## src/rtl/quad_paddle_bank.sv

```systemverilog
// PLAYERS-channel quadrature paddle decoder: sync, debounce, Gray decode, clamped position.
// Build option QUAD_X4_EN: defined = step on every Gray transition (x4), undefined = step on entering 00 (x1).
module quad_paddle_bank #(
  parameter int unsigned PLAYERS   = 2,
  parameter int unsigned POS_WIDTH = 5,
  parameter int unsigned POS_MAX   = 27,
  parameter int unsigned POS_INIT  = 13,
  parameter int unsigned DEBOUNCE  = 16
) (
  input  logic                           clk,
  input  logic                           reset,
  input  logic [PLAYERS-1:0]             enc_a,
  input  logic [PLAYERS-1:0]             enc_b,
  input  logic                           center,
  output logic [PLAYERS*POS_WIDTH-1:0]   position,
  output logic [PLAYERS-1:0]             moved,
  output logic [PLAYERS-1:0]             dir,
  output logic [PLAYERS-1:0]             qerr
);

  localparam int unsigned CW = (DEBOUNCE > 1) ? $clog2(DEBOUNCE) : 1;

  function automatic logic [1:0] gray_next(input logic [1:0] v);
    case (v)
      2'b00:   return 2'b01;
      2'b01:   return 2'b11;
      2'b11:   return 2'b10;
      default: return 2'b00;
    endcase
  endfunction

  for (genvar g = 0; g < PLAYERS; g++) begin : g_ch
    logic [1:0]           s1_q, s2_q, last_q, filt_q, filt_d;
    logic [CW-1:0]        cnt_q, cnt_d, base;
    logic                 accept, fwd, rev, illegal;
    logic                 up_q, up_d, dn_q, dn_d, qerr_q, qerr_d;
    logic [POS_WIDTH-1:0] pos_q, pos_d;
    logic                 moved_q, moved_d, dir_q, dir_d;

    always_comb begin
      filt_d  = filt_q;
      cnt_d   = '0;
      accept  = 1'b0;
      up_d    = 1'b0;
      dn_d    = 1'b0;
      qerr_d  = 1'b0;
      // A change of the synchronised pair restarts the count even if it never matched filt.
      base    = (s2_q != last_q) ? '0 : cnt_q;
      if (s2_q != filt_q) begin
        if (base == CW'(DEBOUNCE - 1)) begin
          accept = 1'b1;
          filt_d = s2_q;
        end else begin
          cnt_d = base + 1'b1;
        end
      end

      fwd     = (gray_next(filt_q) == s2_q);
      rev     = (gray_next(s2_q) == filt_q);
      illegal = ((filt_q ^ s2_q) == 2'b11);
      if (accept) begin
        qerr_d = illegal;
`ifdef QUAD_X4_EN
        up_d = fwd;
        dn_d = rev;
`else
        up_d = fwd && (s2_q == 2'b00);
        dn_d = rev && (s2_q == 2'b00);
`endif
      end

      pos_d   = pos_q;
      moved_d = 1'b0;
      dir_d   = dir_q;
      if (center) begin
        pos_d = POS_WIDTH'(POS_INIT);
      end else if (up_q) begin
        dir_d = 1'b1;
        if (pos_q != POS_WIDTH'(POS_MAX)) begin
          pos_d   = pos_q + 1'b1;
          moved_d = 1'b1;
        end
      end else if (dn_q) begin
        dir_d = 1'b0;
        if (pos_q != '0) begin
          pos_d   = pos_q - 1'b1;
          moved_d = 1'b1;
        end
      end
    end

    always_ff @(posedge clk) begin
      if (reset) begin
        s1_q    <= '0;
        s2_q    <= '0;
        last_q  <= '0;
        filt_q  <= '0;
        cnt_q   <= '0;
        up_q    <= 1'b0;
        dn_q    <= 1'b0;
        qerr_q  <= 1'b0;
        pos_q   <= POS_WIDTH'(POS_INIT);
        moved_q <= 1'b0;
        dir_q   <= 1'b0;
      end else begin
        s1_q    <= {enc_a[g], enc_b[g]};
        s2_q    <= s1_q;
        last_q  <= s2_q;
        filt_q  <= filt_d;
        cnt_q   <= cnt_d;
        up_q    <= up_d;
        dn_q    <= dn_d;
        qerr_q  <= qerr_d;
        pos_q   <= pos_d;
        moved_q <= moved_d;
        dir_q   <= dir_d;
      end
    end

    assign position[g*POS_WIDTH +: POS_WIDTH] = pos_q;
    assign moved[g] = moved_q;
    assign dir[g]   = dir_q;
    assign qerr[g]  = qerr_q;
  end

endmodule
```

## config.mk

```make
export PLATFORM = asap7
export DESIGN_NAME = quad_paddle_bank
export DESIGN_NICKNAME = d
export VERILOG_FILES = /design/src/rtl/quad_paddle_bank.sv
export SDC_FILE = /design/constraint.sdc
export NUM_CORES = 1
export LEC_CHECK = 0
export BUFFER_PORTS_ARGS = -buffer_cell BUFx2_ASAP7_75t_R
export CORE_UTILIZATION = 42
export CORNER = TC
export CTS_CLUSTER_DIAMETER = 8
export DETAILED_ROUTE_END_ITERATION = 8
export PLACE_DENSITY = 0.67
export SYNTH_ARGS = -nofsm -noshare
export SYNTH_HDL_FRONTEND = slang
export SYNTH_SLANG_ARGS = --single-unit
```

## constraint.sdc

```tcl
# times in ps, capacitances in fF
create_clock -name clk -period 280 [get_ports clk]
set_input_delay 28 -clock clk [delete_from_list [all_inputs] [get_ports clk]]
set_output_delay 28 -clock clk [all_outputs]
set_load 5 [all_outputs]
```

# Word-level counts from Yosys, hierarchy flattened

Cells that the tools add are included.

Register bits after elaboration: 44
Latch bits: 0
Memory bits (writable): 0
Bits in read-only memories: 0
Input bits: 7
Output and inout bits: 16
Word-level logic and storage cells: 114
Memories: 0

Add/subtract/negate cells: 6
$mul: 0
Div/mod/pow operators: 0
Magnitude comparators: 0
Equality and inequality tests: 24
Shift-type cells: 0
Mux-type cells: 30
Bitwise gates (word level): 7
Reductions and logical operators: 25

Operators by type and width:

| cell                | count |
|---|---|
| $mux 5              | 8 |
| $pmux 2 s3          | 4 |
| $mux 1              | 16 |
| $eq 2x2->1 const B  | 6 |
| $add 5x1->5 const B | 2 |
| $ne 5x5->1 const B  | 2 |
| $reduce_bool 5->1   | 2 |
| $sub 5x1->5 const B | 2 |
| $add 4x1->4 const B | 2 |
| $eq 2x1->1 const B  | 4 |
| $eq 2x2->1          | 4 |
| $eq 4x4->1 const B  | 2 |
| $logic_not 2->1     | 4 |
| $mux 4              | 2 |
| $ne 2x2->1          | 4 |
| $reduce_and 2->1    | 4 |
| $reduce_bool 2->1   | 4 |
| $reduce_and 3->1    | 2 |
| $reduce_or 2->1     | 3 |
| $reduce_or 3->1     | 2 |
| $not 1->1           | 5 |
| $logic_and 1x1->1   | 4 |
| $ne 2x1->1 const B  | 2 |
| $xor 2x2->2         | 2 |

# Depth between registers and ports, before layout

Gate-level depths: netlist of run 1.

Word-level depth: 7
Gate-level depth with buffers: 7
Depth with buffers taken out: 6

# Worst setup path after synthesis of run 1

OpenSTA, ideal clock, no wires.

Kind: register -> register
Start point: register g_ch[1].pos_q[0]
End point: register g_ch[1].pos_q[4]
Setup time: 20.4 ps
Arrival time: 240.6 ps
Data required time: 259.6 ps
Slack: 19.0 ps
Stages on the path, launching flop included: 7
Cells stage by stage: DFFHQNx1 > INVx1 > FAx1 > AND4x1 > AOI21x1 > OAI21x1 > AND3x1

Longest elaborated chain between the ends: 4
Elaborated cells between the ends (all ways): 11
Classes of those cells: 2 x add/sub; 2 x eq/ne; 4 x mux; 3 x reduce/logical

Ends and longest elaborated chain:

| what                   | line | RTL |
|---|---|---|
| start, declared        | 37   | `logic [POS_WIDTH-1:0] pos_q, pos_d;` |
| start signal, assigned | 102  | `pos_q <= POS_WIDTH'(POS_INIT);` |
| start signal, assigned | 114  | `pos_q <= pos_d;` |
| $sub 5x1->5            | 86   | `pos_d = pos_q - 1'b1;` |
| $mux 5                 | 85   | `if (pos_q != '0) begin` |
| $mux 5                 | 83   | `end else if (dn_q) begin` |
| $mux 5                 | 77   | `end else if (up_q) begin` |

Several ways; a longest one is shown, not always the timed one. The select of a mux whose other input is x is not followed.
A chain may end at the register's enable or synchronous reset.

# Worst setup path after layout of run 1

Start point: register g_ch[0].up_q
End point: register g_ch[0].pos_q[2]

Longest elaborated chain between the ends: 2
Elaborated cells between the ends (all ways): 5
Classes of those cells: 1 x eq/ne; 1 x mux; 3 x reduce/logical

Ends and longest elaborated chain:

| what                                                                    | line | RTL |
|---|---|---|
| start, declared                                                         | 36   | `logic up_q, up_d, dn_q, dn_d, qerr_q, qerr_d;` |
| start signal, assigned                                                  | 111  | `up_q <= up_d;` |
| $ne 2x1->1 (no source line) / $reduce_bool 2->1 (equally long branches) | --   |  |
| $reduce_and 3->1 (no source line)                                       | --   |  |
| end signal, assigned                                                    | 102  |  |
| end signal, assigned                                                    | 114  |  |
| end, declared                                                           | 37   |  |

Several ways; a longest one is shown, not always the timed one.

==> results of run 1 <==
[how the worst min path moves through the flow]
stage,start,end
floorplan,enc_b[0],g_ch[0].s1_q[0]
global placement,g_ch[1].s1_q[0],g_ch[1].s2_q[0]
detailed placement,g_ch[0].s1_q[0],g_ch[0].s2_q[0]
finish,center,g_ch[0].dir_q
CTS,center,g_ch[0].dir_q
global route,center,g_ch[1].dir_q
[repair_timing]
item | CTS | global route
resized for setup | 0 | 0
hold endpoints to repair | 4 | 0
setup buffers | 0 | 0
setup endpoints to repair | 0 | 0
hold buffers | 8 | 0
[worst max-delay path, cell delays in order (launching register included)]
cell	delay, ps
DFFHQNx1	77
INVx1	26
FAx1	40
XNOR2x2	47
OR5x1	47
OA21x2	19
[power by group through the flow]
stage,logic (mW),registers [mW],clock network [mW]
after CTS,0.0187,0.188,0.0955
after global placement,0.0169,0.197,0
after floorplan,0.0128,0.197,0
final,0.0186,0.188,0.0930
after detailed placement,0.0168,0.197,0
after global routing,0.0196,0.188,0.101
[cells in the mapped netlist, types with 3 or more instances]
library cell / instances
INVx1: 30
AOI211x1: 4
AO21x1: 11
NOR3x1: 3
OA21x2: 9
XOR2x2: 7
OR4x1: 6
AND3x1: 12
NAND2x1: 11
AND2x2: 12
OA211x2: 4
OR3x1: 7
BUFx6f: 3
AOI21x1: 3
XNOR2x2: 6
AND5x1: 4
NOR2x1: 19
BUFx2: 10
DFFHQNx1: 44
AO32x1: 3
[state kept, by name, summed over array words and instances (netlist names)]
signal        count
g_ch.last_q       4
g_ch.cnt_q        8
g_ch.s1_q         4
g_ch.dn_q         2
g_ch.pos_q       10
g_ch.up_q         2
g_ch.dir_q        2
g_ch.moved_q      2
g_ch.qerr_q       2
g_ch.filt_q       4
g_ch.s2_q         4
[kinds of logic after synthesis]
group | after synthesis
simple gates | 83
flops | 44
buf+inv | 43
compound gates | 38
xor+xnor | 13
fa+ha+maj | 2
[per-layer routing]
metal,GRT usage,up-vias
M3,0.0937,66
M7,0,-
M6,0,0
M1,-,797
M2,0.114,1004
M4,0.0242,10
M5,0.0153,0
[area by class of cell]
type | instances | area (um2) | share of cell area
Timing Repair Buffer | 38 | 2.89 | 0.0842
Clock inverter | 1 | 0.0729 | 0.00213
Sequential cell | 44 | 12.8 | 0.374
Clock buffer | 7 | 0.598 | 0.0174
Multi-Input combinational cell | 136 | 14.8 | 0.431
Inverter | 30 | 1.31 | 0.0383
Tap cell | 62 | 1.81 | 0.0527
[per-stage QoR]
step                      power, mW   util  hold slack [ps]
after floorplan               0.210      -             34.0
after global placement        0.214  0.468             49.2
after global routing          0.308  0.486             2.69
final                         0.300  0.486             5.42
after CTS                     0.302  0.486             3.73
after detailed placement      0.214  0.468             49.3
==> qor.yml, run 1 <==
run_status:
  status: "complete, no violations"
sta:
  setup_slack_ps: 29.9
  fmax_ghz: 4.00
  tightest_slew_ps: 83.6
  post-route-period-util: 0.893
  tns_ps: 0
  hold_viol: 0
  slew_headroom: 0.739
  setup_viol: 0
  drv_slew: 0
  fin_skew_ps: 5.30
  rsz0062_at_grt: "no"
  fin_crit_ps: 250
die:
  core-area_um2: 70.5
  die_width_um: 10.5
  die_area_um2: 109
  die_h_um: 10.5
  std_cell_rows: 31
  io-pin-count: 23
  start_util: 0.427
placed_design:
  dpl_cell_area_um2: 33.0
  gp_congestion: 0.556
  port_buffers: 22
  dp_slack_ps: 31.0
  hpwl_um: 314
  dpl.cell_count: 302
synth:
  synthTopCellsByArea: "DFFHQNx1, NOR2x1, INVx1"
  synth_top_area_cell: "DFFHQNx1"
  synthesis.area_um2: 30.1
  yosys.area_share.simple: 0.264
  synthXorXnorAreaFrac: 0.0693
  synthFlopType: "DFFHQNx1"
  synth-compound-area-share: 0.144
  synth_comb_area_leader: "simple AND/OR/NAND/NOR gates"
  ys_types: 30
  synthArstFlopShare: 0
  synth_seq_cells: 44
  syn-mean-instance-area_um2: 0.135
  yosys_warnings: 1
  synth_top_cell_area_share: 0.427
  ys_seq_area_frac: 0.427
  syn_nets: 232
  syn_inst: 223
  synth-adder-area-share: 0.0136
power_and_ir_drop:
  ir_worst_vdd_mv: 2.39
  power.switching_uw: 71.0
  clkPwrFrac: 0.310
  seqPwrFrac: 0.628
  switching_share: 0.237
  p_int_uw: 229
  leakagePower_nw: 31.1
  powerDensity_nw_per_um2: 8750
  power_frac_comb: 0.062
layout:
  fin_nets: 264
  fill_cells: 338
  layout.cells.non_filler: 318
  antenna_cells: 0
  drive_gt1_frac: 0.352
  finalInstanceArea_um2: 34.3
  final_cell_mix: "DFFHQNx1, BUFx2, INVx1"
  final_common_cell: "DFFHQNx1"
  area_growth_pct: 14.0
clocking:
  cts.sinks: 44
  cts_buffers: 5
  clk_pin_slew_ps: 41
  cts-root-buf: "BUFx2"
  ctsHtreeMaxLevel: 2
  cts_tree: "built"
  clk_latency_ps: 55
  clockBufferDepth: 2
critical_path:
  rrSetupSlack_ps: 30
  r2r_end: "g_ch[0].pos_q[2]"
  critPathLaunch: "g_ch[0].up_q"
  endpoint_kind: "register"
  crit_path_max_fanout: 6
  reg2regPathDepth: 5
  r2r_start: "g_ch[0].up_q"
  crit_required_ps: 341
  crit_end: "g_ch[0].pos_q[2]"
  critPathKind: "reg2reg"
  cp-start-kind: "register"
  cp.arrival_ps: 311
global_route:
  grt_first_pass_wirelength_um: 733
  grt_util_all_layers: 0.0505
  overflow: 0
  grt_max_degree: 14
  grt_pass1_vias: 1724
detailed_routing:
  m4_wirelength_um: 34
  firstDrtPassIters: 2
  vias: 1877
  wl_per_cell_um: 1.34
  route.layer.m2.wl_um: 182
  vias_per_cell: 5.90
  drt-initial-drc-count: 42
  drtAntennaViolNets: 0
  m3_wirelength_um: 200
  drcViolationCount: 0
  dr.max_layer_used: "M5"
  drt-total-wl_um: 425
min_path:
  hp-class: "in2reg"
  hold_depth: 3
run:
  cap_viol_max_count: 0
Power figures use the tool's default switching activity.
==> run 2, diff against run 1 <==
- CORE_MARGIN: default -> 2
- REMOVE_ABC_BUFFERS: default -> 1
==> run 2 against run 1 <==
- power is 2.0% lower
- worst hold slack better by 2.3 ps
- cell count is 0.63% lower
- critical endpoint unchanged
==> qor.yml, run 2 (synthesis gave the netlist of run 1 again) <==
clocking:
  cts-root-buf: "BUFx2"  # unchanged
  clockBufferDepth: 2  # unchanged
  cts.sinks: 44  # unchanged
  cts_buffers: 5  # unchanged
  clk_latency_ps: 55  # about the same
  cts_tree: "built"  # unchanged
  ctsHtreeMaxLevel: 2  # unchanged
  ctsResizeCount: 0  # unchanged
  clk_pin_slew_ps: 39  # was 41 ps
min_path:
  hp-class: "in2reg"  # unchanged
  hold_path_startpoint: "center"  # unchanged
  hold_depth: 3  # unchanged
  hold_path_end: "g_ch[0].dir_q"  # unchanged
detailed_routing:
  firstDrtPassIters: 4  # was 2
  vias: 1863  # was 1877
  vias_per_cell: 5.90  # about the same
  drt-initial-drc-count: 79  # was 42
  drcViolationCount: 0  # unchanged
  drtAntennaViolNets: 0  # unchanged
  wl_per_cell_um: 1.45  # was 1.34 um
  drt-total-wl_um: 458  # was 425 um
placed_design:
  hpwl_um: 351  # was 314 um
  gp_congestion: 0.555  # was 0.556
  port_buffers: 22  # unchanged
  dpl.cell_count: 300  # was 302
critical_path:
  critPathKind: "reg2reg"  # unchanged
  crit_required_ps: 339  # was 341 ps
  crit_path_max_fanout: 5  # was 6
  r2r_start: "g_ch[0].up_q"  # unchanged
  cp.arrival_ps: 309  # was 311 ps
  r2r_end: "g_ch[0].pos_q[2]"  # unchanged
  rrSetupSlack_ps: 30  # about the same
  cp_slowest_cell: "DFFHQNx1"  # unchanged
  max_stage_delay_ps: 74  # was 77 ps
  endpoint_kind: "register"  # unchanged
  cp-start-kind: "register"  # unchanged
  critical-path-top-delay-family: "flip-flops"  # unchanged
  reg2regPathDepth: 5  # unchanged
  worstPathBufferInverterCount: 1  # unchanged
  cp_cell_sequence: "INVx1, FAx1, XNOR2x2, OR5x1, OA21x2"  # unchanged
die:
  die_h_um: 12.5  # was 10.5 um
  start_util: 0.444  # was 0.427
  die_width_um: 12.5  # was 10.5 um
  core-area_um2: 67.8  # was 70.5 um2
  io-pin-count: 23  # unchanged
  std_cell_rows: 30  # was 31
  die_area_um2: 155  # was 109 um2
sta:
  slew_headroom: 0.739  # about the same
  rsz0062_at_grt: "no"  # unchanged
  tns_ps: 0  # unchanged
  fin_skew_ps: 5.89  # was 5.30 ps
  post-route-period-util: 0.893  # about the same
  fmax_ghz: 4.00  # about the same
  hold_viol: 0  # unchanged
  drv_slew: 0  # unchanged
  setup_viol: 0  # unchanged
  tightest_slew_ps: 83.4  # was 83.6 ps
  fin_crit_ps: 250  # about the same
power_and_ir_drop:
  powerDensity_nw_per_um2: 8600  # was 8750 nW/um2
  ir_worst_vdd_mv: 2.21  # was 2.39 mV
  leakagePower_nw: 31.0  # was 31.1 nW
layout:
  layout.cells.non_filler: 316  # was 318
  multiInputGateArea_um2: 14.8  # unchanged
  area_growth_pct: 13.6  # was 14.0%
  largest_reg_flops: 10  # unchanged
  final_common_cell: "DFFHQNx1"  # unchanged
  final_cell_mix: "DFFHQNx1, BUFx2, INVx1"  # unchanged
  top_register: "g_ch.pos_q"  # unchanged
  fin_nets: 264  # unchanged
  reg_top3: "g_ch.pos_q x10, g_ch.cnt_q x8"  # unchanged
  antenna_cells: 0  # unchanged
  regArea_um2: 12.8  # unchanged
  fill_cells: 354  # was 338
  drive_gt1_frac: 0.352  # unchanged
global_route:
  grt_pass1_vias: 1793  # was 1724
  grt_util_all_layers: 0.0379  # was 0.0505
  grt_first_pass_wirelength_um: 772  # was 733 um
  overflow: 0  # unchanged
  grt_max_degree: 14  # unchanged
run_status:
  status: "complete, no violations"  # unchanged
run:
  cap_viol_max_count: 0  # unchanged
## run 2: cell count changes in the layout (fill, tap and decap cells not counted)
| cell | previous run | this run |
|---|---|---|
| BUFx2 | 35 | 37 |
| BUFx4f | 2 | 0 |
| INVx3 | 1 | 0 |
| INVx5 | 0 | 1 |
## run 2: layer usage
metal	GRT usage	up-vias	part of all wire	wire (um)
M2	0.0776	993	0.39	180
M1	-	797	-	-
M3	0.0785	57	0.50	228
M5	0.0107	0	0.026	12
M4	0.0169	16	0.081	37
M7	0	-	0	0
M6	0	0	0	0
## run 2: metrics by stage
step                      hold WS [ps]   util  total power, mW  worst slack (ps)  cell area, um2
after floorplan                   23.5      -            0.208              18.1            28.9
after CTS                         6.24  0.504            0.296              32.9            34.2
after detailed placement          49.6  0.486            0.213              33.7            33.0
final                             7.75  0.504            0.294              30.0            34.2
after global routing              4.65  0.504            0.301              23.6            34.2
after global placement            49.2  0.486            0.213              37.0            33.0
## run 2: worst register-to-register path: stages (launching register included)
cell,delay (ps)
DFFHQNx1,74
INVx1,27
FAx1,41
XNOR2x2,47
OR5x1,47
OA21x2,19
## run 2: layout make-up
class,instances,area share
clock inverters,1,0.00299
inverters,30,0.0384
clock buffers,7,0.0149
flip-flops and latches,44,0.376
multi-input cells,136,0.432
well taps,60,0.0512
repair buffers,38,0.0845
## run 2: report_power, final
part           switching (mW)  internal, mW
clock                  0.0597        0.0276
combinational         0.00863       0.00956
sequential            0.00211         0.186
total                  0.0704         0.223
## run 2: how the worst max path moves through the flow
stage / startpoint / to / depth (start not counted)
CTS: g_ch[0].up_q / g_ch[0].pos_q[2] / 5
finish: g_ch[0].up_q / g_ch[0].pos_q[2] / 5
floorplan: g_ch[1].pos_q[0] / g_ch[1].pos_q[4] / 6
global route: g_ch[1].pos_q[1] / g_ch[1].pos_q[4] / 6
global placement: g_ch[0].pos_q[1] / g_ch[0].pos_q[1] / 4
detailed placement: g_ch[0].up_q / g_ch[0].pos_q[2] / 5
## run 2: timing repair
| action | CTS | global route |
|---|---|---|
| hold endpoints to repair | 4 | 0 |
| setup buffers | 0 | 0 |
| hold buffers | 8 | 0 |
==> run 3, diff against run 2 <==
- clock period: 280 -> 230 ps (I/O delays scaled with it)
==> run 3 against run 2 <==
- the flow now finishes with violations (negative setup slack)
- fmax rose by 8.6%
- cell count rose by 7.9%
- highest routed layer unchanged
- power rose by 23%
- sequential share of layout area fell by 2.6 points
- worst hold slack got worse by 1.8 ps
- clock power rose by 23%
- first-iteration DRC count fell by 29%
- global-route usage rose by 0.17 points
- core utilization rose by 3.8 points
- clock skew rose by 0.72 ps
- largest power group unchanged
==> qor.yml, run 3 (synthesis gave the netlist of run 1 again) <==
layout:
  fin_nets: 289  # was 264
  reg_top3: "g_ch.pos_q x10, g_ch.cnt_q x8"  # unchanged
  largest_reg_flops: 10  # unchanged
  area_growth_pct: 22.2  # was 13.6%
  final_common_cell: "DFFHQNx1"  # unchanged
  antenna_cells: 0  # unchanged
  drive_gt1_frac: 0.431  # was 0.352
  final_cell_mix: "DFFHQNx1, BUFx2, BUFx3"  # was DFFHQNx1, BUFx2, INVx1
  top_register: "g_ch.pos_q"  # unchanged
  layout.cells.non_filler: 341  # was 316
critical_path:
  cp-start-kind: "register"  # unchanged
  critPathKind: "reg2reg"  # unchanged
  cp_slowest_cell: "DFFHQNx1"  # unchanged
  critical-path-top-delay-family: "simple AND/OR/NAND/NOR gates"  # was flip-flops
  worstPathBufferInverterCount: 1  # unchanged
  endpoint_kind: "register"  # unchanged
  cp.arrival_ps: 283  # was 309 ps
  crit_required_ps: 283  # was 339 ps
  max_stage_delay_ps: 65  # was 74 ps
  cp_cell_sequence: "BUFx3, OR4x1, OA31x2, AND2x2, OA211x2"  # was INVx1, FAx1, XNOR2x2, OR5x1, OA21x2
  crit_path_max_fanout: 6  # was 5
clocking:
  clockBufferDepth: 2  # unchanged
  cts.sinks: 44  # unchanged
  cts_tree: "built"  # unchanged
  clk_latency_ps: 56  # was 55 ps
  ctsHtreeMaxLevel: 2  # unchanged
  clk_pin_slew_ps: 42  # was 39 ps
  cts_buffers: 5  # unchanged
  cts-root-buf: "BUFx2"  # unchanged
detailed_routing:
  drtAntennaViolNets: 0  # unchanged
  vias: 2000  # was 1863
  route.layer.m2.wl_um: 187  # was 180 um
  drcViolationCount: 0  # unchanged
  m3_wirelength_um: 245  # was 228 um
  m4_wirelength_um: 38  # was 37 um
  firstDrtPassIters: 3  # was 4
  drt-total-wl_um: 488  # was 458 um
  vias_per_cell: 5.87  # was 5.90
  drt-initial-drc-count: 56  # was 79
  wl_per_cell_um: 1.43  # was 1.45 um
die:
  die_width_um: 12.5  # unchanged
  core-area_um2: 67.8  # unchanged
  std_cell_rows: 30  # unchanged
  die_h_um: 12.5  # unchanged
  start_util: 0.444  # unchanged
  io-pin-count: 23  # unchanged
  die_area_um2: 155  # unchanged
global_route:
  grt_pass1_vias: 1922  # was 1793
  overflow: 0  # unchanged
  grt_max_degree: 14  # unchanged
  grt_first_pass_wirelength_um: 802  # was 772 um
  grt_util_all_layers: 0.0396  # was 0.0379
sta:
  tns_ps: -0.162  # was 0 ps
  fmax_ghz: 4.34  # was 4.00 GHz
  fin_crit_ps: 230  # was 250 ps
  setup_viol: 1  # was 0
  fin_skew_ps: 6.61  # was 5.89 ps
  tightest_slew_ps: 82.9  # was 83.4 ps
  hold-worst-slack_ps: 5.93  # was 7.75 ps
  setup_slack_ps: -0.162  # was 30.0 ps
  drv_slew: 0  # unchanged
  post-route-period-util: 1.00  # was 0.893
  rsz0062_at_grt: "yes"  # was no
  hold_viol: 0  # unchanged
  slew_headroom: 0.741  # was 0.739
power_and_ir_drop:
  powerDensity_nw_per_um2: 9810  # was 8600 nW/um2
  ir_worst_vdd_mv: 3.00  # was 2.21 mV
  leakagePower_nw: 36.6  # was 31.0 nW
placed_design:
  hpwl_um: 367  # was 351 um
  port_buffers: 22  # unchanged
  dp_slack_ps: 0.0346  # was 33.7 ps
  dpl.cell_count: 318  # was 300
  gp_congestion: 0.566  # was 0.555
run:
  cap_viol_max_count: 0  # unchanged
min_path:
  hp-class: "in2reg"  # unchanged
run_status:
  violations: "negative setup slack"
  status: "finished with violations"  # was complete, no violations
==> run 3: cell count changes in the layout (fill, tap and decap cells not counted) <==
cell    before  now
BUFx4f       0    1
AND5x2       0    1
OR2x4        2    1
INVx1       30   27
BUFx3        8   31
AND5x1       4    3
AO32x2       0    2
BUFx6f       0    1
AO32x1       3    1
INVx2        0    3
OR2x6        0    1
==> run 3: path summary, 6_finish.rpt <==
check / slack [ps] / cells past startpoint / to / from
setup / recovery: -0.2 / 5 / g_ch[1].pos_q[1] / g_ch[1].pos_q[0]
hold / removal: 6 / 3 / g_ch[0].qerr_q / reset
setup reg to reg: -0.2 / 5 / g_ch[1].pos_q[1] / g_ch[1].pos_q[0]
hold reg to reg: 48 / 1 / g_ch[1].s2_q[1] / g_ch[1].s1_q[1]
==> run 3: power by group <==
part	internal (mW)	switching, mW
combinational	0.0130	0.0117
sequential	0.227	0.00167
clock	0.0335	0.0737
==> run 3: cell type report <==
cell class | count | area [um2]
clock buffer | 7 | 0.510
clock inverter | 1 | 0.102
fill | 351 | 31.1
inverter | 30 | 1.36
multi-input combinational | 136 | 15.0
sequential | 44 | 12.8
tap | 60 | 1.75
timing repair buffer | 63 | 5.16
==> run 3: repair_timing <==
| action | in CTS | in global routing |
|---|---|---|
| setup endpoints to repair | 1 | 8 |
| gates cloned | 0 | 0 |
| resized for setup | 1 | 9 |
| pin swaps | 1 | 12 |
| setup buffers | 1 | 5 |
| hold buffers | 9 | 0 |
| endpoints found under the hold margin | 5 | 0 |
==> run 3: layer usage <==
metal  share of wire  GRT usage  vias up
M3              0.50     0.0823       65
M6                 0          0        0
M5             0.033     0.0141        0
M4             0.078     0.0174       22
M1                 -          -      848
M7                 0          0        -
M2              0.38     0.0784     1065
==> run 3: worst min-delay path: stages <==
cell	delay (ps)
BUFx2	18
INVx1	15
AND5x1	24
==> run 3: metrics by stage <==
step	instance area [um2]	util	power (mW)
final	36.7	0.542	0.360
after detailed placement	34.5	0.509	0.261
after floorplan	28.9	-	0.253
after global routing	36.7	0.542	0.370
after CTS	35.9	0.530	0.363
after global placement	34.5	0.509	0.261
